<file path="src/rtl/comp_unit_pkg.sv">
// Shared definitions for CompUnit and its upstream sequencer:
// CompUnit instruction codes and the sequencer state encoding.
package comp_unit_pkg;

  localparam logic [2:0] CLR    = 3'b000;
  localparam logic [2:0] HOLD   = 3'b001;
  localparam logic [2:0] BIAS   = 3'b101;
  localparam logic [2:0] MAC_L2 = 3'b110;
  localparam logic [2:0] MAC2   = 3'b111;

  typedef enum logic [2:0] {
    ST_IDLE   = 3'd0,
    ST_CLEAR  = 3'd1,
    ST_STREAM = 3'd2,
    ST_BIAS   = 3'd3,
    ST_DRAIN  = 3'd4,
    ST_OUTPUT = 3'd5
  } seq_state_e;

endpackage

</file>
<file path="src/rtl/comp_unit_sequencer.sv">
// Job sequencer for CompUnit: turns a dot-product job plus an operand stream
// into CompUnit instructions and returns the accumulated out1 as the result.
module comp_unit_sequencer
  import comp_unit_pkg::*;
#(
  parameter int VALUE_WIDTH = 16,
  parameter int LEN_WIDTH   = 8
) (
  input  logic                   clk,
  input  logic                   rst,
  input  logic                   start,
  input  logic [LEN_WIDTH-1:0]   cfg_len,
  input  logic                   cfg_bias_en,
  input  logic [VALUE_WIDTH-1:0] cfg_bias,
  output logic                   busy,
  input  logic                   in_valid,
  output logic                   in_ready,
  input  logic [VALUE_WIDTH-1:0] in_a1,
  input  logic [VALUE_WIDTH-1:0] in_w1,
  input  logic [VALUE_WIDTH-1:0] in_a2,
  input  logic [VALUE_WIDTH-1:0] in_w2,
  output logic [2:0]             cu_instr,
  output logic [VALUE_WIDTH-1:0] cu_a1,
  output logic [VALUE_WIDTH-1:0] cu_w1,
  output logic [VALUE_WIDTH-1:0] cu_a2,
  output logic [VALUE_WIDTH-1:0] cu_w2,
  input  logic [VALUE_WIDTH-1:0] cu_out1,
  output logic                   res_valid,
  input  logic                   res_ready,
  output logic [VALUE_WIDTH-1:0] res_data
);

  localparam logic [VALUE_WIDTH-1:0] VAL_ZERO = {VALUE_WIDTH{1'b0}};
  localparam logic [LEN_WIDTH-1:0]   LEN_ZERO = {LEN_WIDTH{1'b0}};
  localparam logic [LEN_WIDTH-1:0]   LEN_ONE  = {{(LEN_WIDTH-1){1'b0}}, 1'b1};

  seq_state_e             state_r;
  seq_state_e             state_s;
  logic [LEN_WIDTH-1:0]   len_r;
  logic                   bias_en_r;
  logic [VALUE_WIDTH-1:0] bias_r;
  logic [LEN_WIDTH-1:0]   beats_left_r;
  logic                   odd_r;
  logic [VALUE_WIDTH-1:0] res_data_r;
  logic [LEN_WIDTH-1:0]   beats_total_s;
  logic                   last_beat_s;

  // ceil(len/2) without needing an extra carry bit
  assign beats_total_s = {1'b0, len_r[LEN_WIDTH-1:1]} + {{(LEN_WIDTH-1){1'b0}}, len_r[0]};
  assign last_beat_s   = (beats_left_r == LEN_ONE);

  assign busy      = (state_r != ST_IDLE);
  assign res_valid = (state_r == ST_OUTPUT);
  assign res_data  = res_data_r;

  // State register
  always_ff @(posedge clk) begin
    if (rst) begin
      state_r <= ST_IDLE;
    end else begin
      state_r <= state_s;
    end
  end

  // Job configuration, beat counter and result capture
  always_ff @(posedge clk) begin
    if (rst) begin
      len_r        <= LEN_ZERO;
      bias_en_r    <= 1'b0;
      bias_r       <= VAL_ZERO;
      beats_left_r <= LEN_ZERO;
      odd_r        <= 1'b0;
      res_data_r   <= VAL_ZERO;
    end else begin
      if ((state_r == ST_IDLE) && start) begin
        len_r     <= cfg_len;
        bias_en_r <= cfg_bias_en;
        bias_r    <= cfg_bias;
      end
      if (state_r == ST_CLEAR) begin
        beats_left_r <= beats_total_s;
        odd_r        <= len_r[0];
      end else if ((state_r == ST_STREAM) && in_valid && (beats_left_r != LEN_ZERO)) begin
        beats_left_r <= beats_left_r - LEN_ONE;
      end
      if (state_r == ST_DRAIN) begin
        res_data_r <= cu_out1;
      end
    end
  end

  // Next state, CompUnit instruction/operands and stream handshake
  always_comb begin
    state_s  = state_r;
    cu_instr = HOLD;
    cu_a1    = VAL_ZERO;
    cu_w1    = VAL_ZERO;
    cu_a2    = VAL_ZERO;
    cu_w2    = VAL_ZERO;
    in_ready = 1'b0;
    case (state_r)
      ST_IDLE: begin
        if (start) begin
          state_s = ST_CLEAR;
        end else begin
          state_s = ST_IDLE;
        end
      end
      ST_CLEAR: begin
        cu_instr = CLR;
        if (len_r != LEN_ZERO) begin
          state_s = ST_STREAM;
        end else if (bias_en_r) begin
          state_s = ST_BIAS;
        end else begin
          state_s = ST_DRAIN;
        end
      end
      ST_STREAM: begin
        in_ready = 1'b1;
        if (in_valid && last_beat_s && odd_r) begin
          // odd tail: lane 1 rides on CompUnit lane 2, lane 2 of the beat is dropped
          cu_instr = MAC_L2;
          cu_a2    = in_a1;
          cu_w2    = in_w1;
        end else begin
          cu_instr = in_valid ? MAC2 : HOLD;
          cu_a1    = in_a1;
          cu_w1    = in_w1;
          cu_a2    = in_a2;
          cu_w2    = in_w2;
        end
        if (in_valid && last_beat_s) begin
          state_s = bias_en_r ? ST_BIAS : ST_DRAIN;
        end else begin
          state_s = ST_STREAM;
        end
      end
      ST_BIAS: begin
        cu_instr = BIAS;
        cu_w1    = bias_r;
        state_s  = ST_DRAIN;
      end
      ST_DRAIN: begin
        state_s = ST_OUTPUT;
      end
      ST_OUTPUT: begin
        if (res_ready) begin
          state_s = ST_IDLE;
        end else begin
          state_s = ST_OUTPUT;
        end
      end
      default: begin
        state_s = ST_IDLE;
      end
    endcase
  end

endmodule

</file>
<file path="config.mk">
export PLATFORM = ihp-sg13g2
export DESIGN_NAME = comp_unit_sequencer
export DESIGN_NICKNAME = d
export VERILOG_FILES = /design/src/rtl/comp_unit_pkg.sv /design/src/rtl/comp_unit_sequencer.sv
export SDC_FILE = /design/constraint.sdc
export NUM_CORES = 1
export LEC_CHECK = 0
export BUFFER_PORTS_ARGS = -buffer_cell sg13g2_buf_2
export CAP_MARGIN = 20
export CELL_PAD_IN_SITES_DETAIL_PLACEMENT = 1
export CELL_PAD_IN_SITES_GLOBAL_PLACEMENT = 2
export CORE_ASPECT_RATIO = 0.9
export CORE_MARGIN = 20
export CORE_UTILIZATION = 24
export DETAILED_ROUTE_END_ITERATION = 6
export GPL_ROUTABILITY_DRIVEN = 0
export PLACE_DENSITY = 0.83
export RECOVER_POWER = 50
export SETUP_SLACK_MARGIN = 0.3
export SYNTH_ARGS = -nofsm -noshare
export SYNTH_HDL_FRONTEND = slang
export SYNTH_SLANG_ARGS = --single-unit
</file>
<file path="constraint.sdc">
create_clock -name clk -period 1.12 [get_ports clk]
set_input_delay 0.112 -clock clk [delete_from_list [all_inputs] [get_ports clk]]
set_output_delay 0.112 -clock clk [all_outputs]
set_load 0.005 [all_outputs]
</file>
---- Word level (Yosys, flattened, before mapping) ----
Index checks and enable logic that the tools add are counted.
storage, ports and cells
  register bits ........................... 53
  input port bits ......................... 110
  output and inout bits ................... 86
  logic and storage cells ................. 45
cells by class
  add/sub/neg operators ................... 2
  equality and inequality tests ........... 6
  mux-type cells .......................... 20
  reduce and logical (&&, ||, !) cells .... 10
operator list
  cell                   number
  $mux W16               7
  $pmux W16 S2           1
  $mux W3                6
  $pmux W3 S6            1
  $mux W8                2
  $reduce_bool A8 Y1     2
  $pmux W3 S3            1
  $add A7 B1 Y8          1
  $eq A8 B1 Y1 const B   1
  $sub A8 B1 Y8 const B  1
  $eq A3 B2 Y1 const B   2
  $eq A3 B3 Y1 const B   2
  $logic_and A1 B1 Y1    5
  $eq A3 B1 Y1 const B   1
  $logic_not A3 Y1       1
  $reduce_bool A3 Y1     1
  $mux W1                2
  $reduce_bool A2 Y1     1

---- Logic depth before layout (Yosys ltp) ----
  depth in word-level cells ............... 5
  mapped depth ............................ 7
  mapped depth without buffers ............ 6

---- Least setup slack after synthesis ----
OpenSTA, ideal clock, no wires.
  path kind ............................... register to output
  from .................................... register beats_left_r[4]
  to ...................................... output cu_w1[11]
  data arrival time ....................... 1.081 ns
  data required time ...................... 1.008 ns
  setup slack ............................. -0.073 ns
  stages on the path, launching flop included .. 7
  buffers on the path ..................... 1
  cell sequence ........................... dfrbpq_1 > or4_1 > nor4_2 > nor2_1 > buf_1 > a22oi_1 > inv_1
between the ends
  longest elaborated chain between the ends .. 5
ends and longest elaborated chain
  what                               line                        source
  start, declared                    comp_unit_sequencer.sv:42   logic [LEN_WIDTH-1:0] beats_left_r;
  start signal, assigned             comp_unit_sequencer.sv:81   beats_left_r <= beats_total_s;
  start signal, assigned             comp_unit_sequencer.sv:84   beats_left_r <= beats_left_r - LEN_ONE;
  $eq A8 B1 Y1                       comp_unit_sequencer.sv:50   assign last_beat_s = (beats_left_r == LEN_ONE);
  $logic_and A1 B1 Y1 (2 in series)  comp_unit_sequencer.sv:121  if (in_valid && last_beat_s && odd_r) begin
  $mux W16                           comp_unit_sequencer.sv:121
  $pmux W16 S2                       comp_unit_sequencer.sv:101  case (state_r)
  end, declared                      comp_unit_sequencer.sv:24   output logic [VALUE_WIDTH-1:0] cu_w1,
Every way passes these cells.

---- Worst setup path in the final report ----
  from .................................... register beats_left_r[7]
  to ...................................... output cu_a1[1]
between the ends
  longest elaborated chain between the ends .. 5
ends and longest elaborated chain
  what                               line                        source
  $eq A8 B1 Y1                       comp_unit_sequencer.sv:50
  $logic_and A1 B1 Y1 (2 in series)  comp_unit_sequencer.sv:121
  $mux W16                           comp_unit_sequencer.sv:121
  $mux W16                           comp_unit_sequencer.sv:101
  end, declared                      comp_unit_sequencer.sv:23   output logic [VALUE_WIDTH-1:0] cu_a1,
Every way passes these cells.

==> impl.org <==
** Power
- Worst VDD drop :: 16.78 mV
- Total power per unit cell area :: 605.0 mW/mm2
- Summed over all cells, the static leakage comes to 0.7989 uW.

** Worst setup path
- In this run the critical register-to-register path is captured at state_r[1].
- The number of cells on the worst reg-to-reg path is 11.
- At the worst endpoint, the required time is 1.01 ns.
- Crit path max fanout :: 8
- STA classifies the critical path endpoint as an output pin.
- Data arrival at the endpoint of the critical path :: 1.31 ns
- Start of the worst register-to-register path :: beats_left_r[7]
- Classification of the worst setup path :: flop to output pin
- Across all register-to-register paths, the minimum setup slack is -0.27 ns.
- Type of element launching the critical path :: flop

** Final layout
- # nets final :: a little over 900
- The number of antenna diodes in the final layout is 0.
- Share of post-route cells with drive strength above 1 :: 0.5770
- Fillers :: about 1,700
- Non-filler cells, final :: 825
- At the end of the flow the core is filled with cells to 0.4728.
- Final design area excluding fillers :: 0.01128 mm2
- Synth-to-Final Area Change :: 88.82%
- FF+latch area :: 0.002609 mm2
- Area of the multi-input gates :: 0.003932 mm2

** Synthesis
- Syn Std Cell Area :: 0.005973 mm2
- Synthesis inferred 53 register bits.
- Of the total synthesized cell area, the portion taken by XOR and XNOR cells is 0.01458.
- Counting distinct cell types in the post-synthesis netlist gives 27.
- Measured against the total synthesized area, the mux share comes to 0.
- Area share of the largest cell type after synthesis :: 0.4347
- Yosys warnings :: 1
- Synthesis handed over a netlist of 456 instances.
- Cell types occupying the most area after synthesis :: sg13g2_dfrbpq_1, sg13g2_nand2_1, sg13g2_a21oi_1
- The synthesized design spends more area on one cell type than any other, namely sg13g2_dfrbpq_1.
- Average footprint of a synthesized cell :: roughly 13 um2
- Largest family of logic cells by synthesized area :: simple AND/OR/NAND/NOR gates
- Area fraction in compound gates after synthesis :: 0.1901
- Of the total synthesized cell area, the portion taken by AND, OR, NAND and NOR gates is 0.3035.
- Of the synthesized area, sequential elements account for 0.4347.

** Timing
- Transition time at the pin with the least slew margin :: 0.2614 ns
- On the final layout, the worst clock skew is 0.005447 ns.
- The worst pin sits at a relative slew slack of 0.8957.
- Setup repair after global routing could not meet its margin everywhere.
- Final count of hold timing violations :: 0
- Final Hold Slack :: 0.1014 ns
- The number of max-slew violations in the final report is 0.
- Crit share post-route :: 1.272
- After layout, the worst setup slack is -0.3043 ns.
- Shortest clock period the worst path allows after layout :: 1.424 ns
- Pins over their fanout limit :: 0
- Max Fclk :: ~0.70 GHz
- Setup violations remaining at the end of the flow were counted as 75.

** Placement
- After detailed placement, the design holds a cell count of 761.
- Prior to clock tree synthesis, the placed netlist has a worst setup slack of -0.1013 ns.
- HPWL reported at the end of detailed placement :: 18,730 um
- Area of placed instances :: 0.009201 mm2
- Input and output buffers added on the ports amount to 195.

** Hold path
- Number of stages on the worst hold path :: 3
- The worst hold path terminates at res_data[11].
- HP Class :: primary input to flop
- Start point of the worst hold path :: cu_out1[11]

** Clock tree
- In this run the number of H-tree levels came out at 3.
- Clk Latency, worst-skew pair :: approximately 0.18 ns
- Clock tree root driver cell :: sg13g2_buf_8
- Number of hold buffers added after cts :: 0
- For this design, the sink count on the clock tree is 53.
- TritonCTS built the clock tree.
- CTS Buffer Depth :: 2
- Clk slew on worst S/H paths :: 0.04 ns
- TritonCTS created 9 clock buffers.

** Global route
- The total overflow left after global routing is 0.
- The via count of the first global-routing pass came to 4,696.
- The first global-routing pass estimated 34,300 um of wire.
- Entering global routing, the biggest net connects 9 pins.
- Antenna violations before repair :: 0
- Total GRT Usage :: 0.07762

** Routing
- Using the TritonRoute via totals, the vias-per-cell ratio works out to between 5 and 6.
- The routed design uses 111 um of Metal4 wire.
- The routed design has 23,450 um of wire.
- The first detailed-routing pass took 4 iterations.
- Post-detailed-route wirelength per cell :: ~28 um
- # DRC :: 0
- Antenna-violating nets left :: 0
- Metal2 Routed Length :: 12,880 um
- The detailed router finished its first iteration with 193 violations.
- Metal3 Routed Length :: 10,450 um
- Via count :: between 4,000 and 5,000

** Die
- Die width :: 206.3 um
- During I/O placement, the number of pins put on the boundary was 196.
- The die is around 190 um tall.
- The initialized floorplan defines 38 standard-cell rows.
- For this configuration, the core starts out at a cell density of 0.2504.
- The total area inside the core boundary comes to 0.02386 mm2.
- The floorplan step defined a die boundary enclosing 0.03913 mm2.
- During tapcell insertion the tool placed 0 well taps.

** Outcome
- The flow ran to the end, but the final reports show violations.
- Violations in the final reports :: setup timing

** Job
- Max-capacitance violation count :: 0
-- placed cells by master, fill, tap and decap left out, types with 6 or more instances in the layout --
cell	instances
sg13g2_tiehi	53
sg13g2_a21oi_1	18
sg13g2_and2_1	20
sg13g2_nand3_1	6
sg13g2_nand2_1	30
sg13g2_dfrbpq_1	46
sg13g2_inv_1	22
sg13g2_buf_1	84
sg13g2_dfrbpq_2	7
sg13g2_buf_8	46
sg13g2_a21oi_2	68
sg13g2_o21ai_1	8
sg13g2_a22oi_1	16
sg13g2_nand4_1	6
sg13g2_nand2_2	128
sg13g2_buf_2	194
sg13g2_nor2_1	6
sg13g2_buf_16	15
-- layout make-up --
class / instances / area share
clock inverter: 3 / 0.001448
tie: 53 / 0.03411
timing repair buffer: 331 / 0.3517
inverter: 21 / 0.01142
sequential: 53 / 0.2313
multi-input combinational: 351 / 0.3486
clock buffer: 13 / 0.02140
-- per-stage QoR --
| stage | total power (uW) | setup TNS [ns] |
|---|---|---|
| 2_1_floorplan | 3963 | 0 |
| 3_3_place_gp | 4728 | -1.542 |
| 3_5_place_dp | 4775 | -3.857 |
| 4_1_cts | 6582 | -17.97 |
| 5_1_grt | 7165 | -26.93 |
| 6_report | 6824 | -18.88 |
-- worst max-delay path: stages (launching register included) --
cell	delay, ns
sg13g2_dfrbpq_2	0.20
sg13g2_or4_1	0.23
sg13g2_nor4_2	0.14
sg13g2_buf_8	0.13
sg13g2_nor2_2	0.09
sg13g2_buf_4	0.10
sg13g2_buf_8	0.08
sg13g2_and2_1	0.08
sg13g2_buf_2	0.08
-- layer usage --
layer	share of wire	up-vias	track usage
Metal4	0.0047	0	0.001020
Metal3	0.45	28	0.1250
Metal2	0.55	1960	0.1915
Metal5	0	-	0
Metal1	-	2253	-
-- cells by family after synthesis --
kind of cell,count (synthesis)
buffers and inverters,51
flip-flops,53
other,1
AND/OR/NAND/NOR,227
AO/OA/AOI/OAI,118
XOR/XNOR,6
-- cell usage after synthesis --
| cell | number |
|---|---|
| sg13g2_nand2_1 | 158 |
| sg13g2_a21oi_1 | 86 |
| sg13g2_dfrbpq_1 | 53 |
| sg13g2_buf_1 | 29 |
| sg13g2_inv_1 | 21 |
| sg13g2_and2_1 | 20 |
| sg13g2_a22oi_1 | 16 |
| sg13g2_nor2_1 | 10 |
| sg13g2_o21ai_1 | 8 |
| sg13g2_nand3_1 | 6 |
| sg13g2_nand4_1 | 6 |
| sg13g2_nor3_1 | 6 |
| sg13g2_nand2b_1 | 5 |
| sg13g2_a21o_1 | 4 |
| sg13g2_a221oi_1 | 4 |
| sg13g2_xnor2_1 | 4 |
| sg13g2_nor2b_1 | 3 |
| sg13g2_nor4_1 | 3 |
| sg13g2_or2_1 | 3 |
| sg13g2_or4_1 | 3 |
| sg13g2_xor2_1 | 2 |
| sg13g2_and3_1 | 1 |
| sg13g2_and4_1 | 1 |
| sg13g2_buf_2 | 1 |
| sg13g2_nor4_2 | 1 |
| sg13g2_or3_1 | 1 |
| sg13g2_tiehi | 1 |
-- how the worst max path moves through the flow --
stage / startpoint / endpoint / slack (ns) / depth (start not counted)
finish: beats_left_r[7] / cu_a1[1] / -0.30 / 8
global route: odd_r / cu_w1[15] / -0.42 / 9
CTS: beats_left_r[6] / cu_a1[8] / -0.30 / 8
detailed placement: odd_r / cu_w1[13] / -0.10 / 8
global placement: beats_left_r[7] / cu_w2[12] / -0.04 / 9
floorplan: beats_left_r[6] / cu_w1[10] / 0.02 / 6
-- registers in the layout, summed over array words and instances, names as in the netlist --
name and flops:
beats_left_r 8, bias_en_r 1, res_data 16, odd_r 1, state_r 3, bias_r 16
len_r 8
-- what timing repair did --
action | 4_1_cts | 5_1_grt
gates resized for setup | 158 | 85
endpoints found under the hold margin | 0 | 0
pin swaps | 81 | 37
endpoints found under the setup margin | 123 | 123
setup buffers | 39 | 9
cloned | 0 | 0
-- power by group --
group,switching [uW],internal [uW]
logic,1220,1450
clock network,511,641
registers,117,2880
Note: power is estimated with default switching activity, not from simulation.
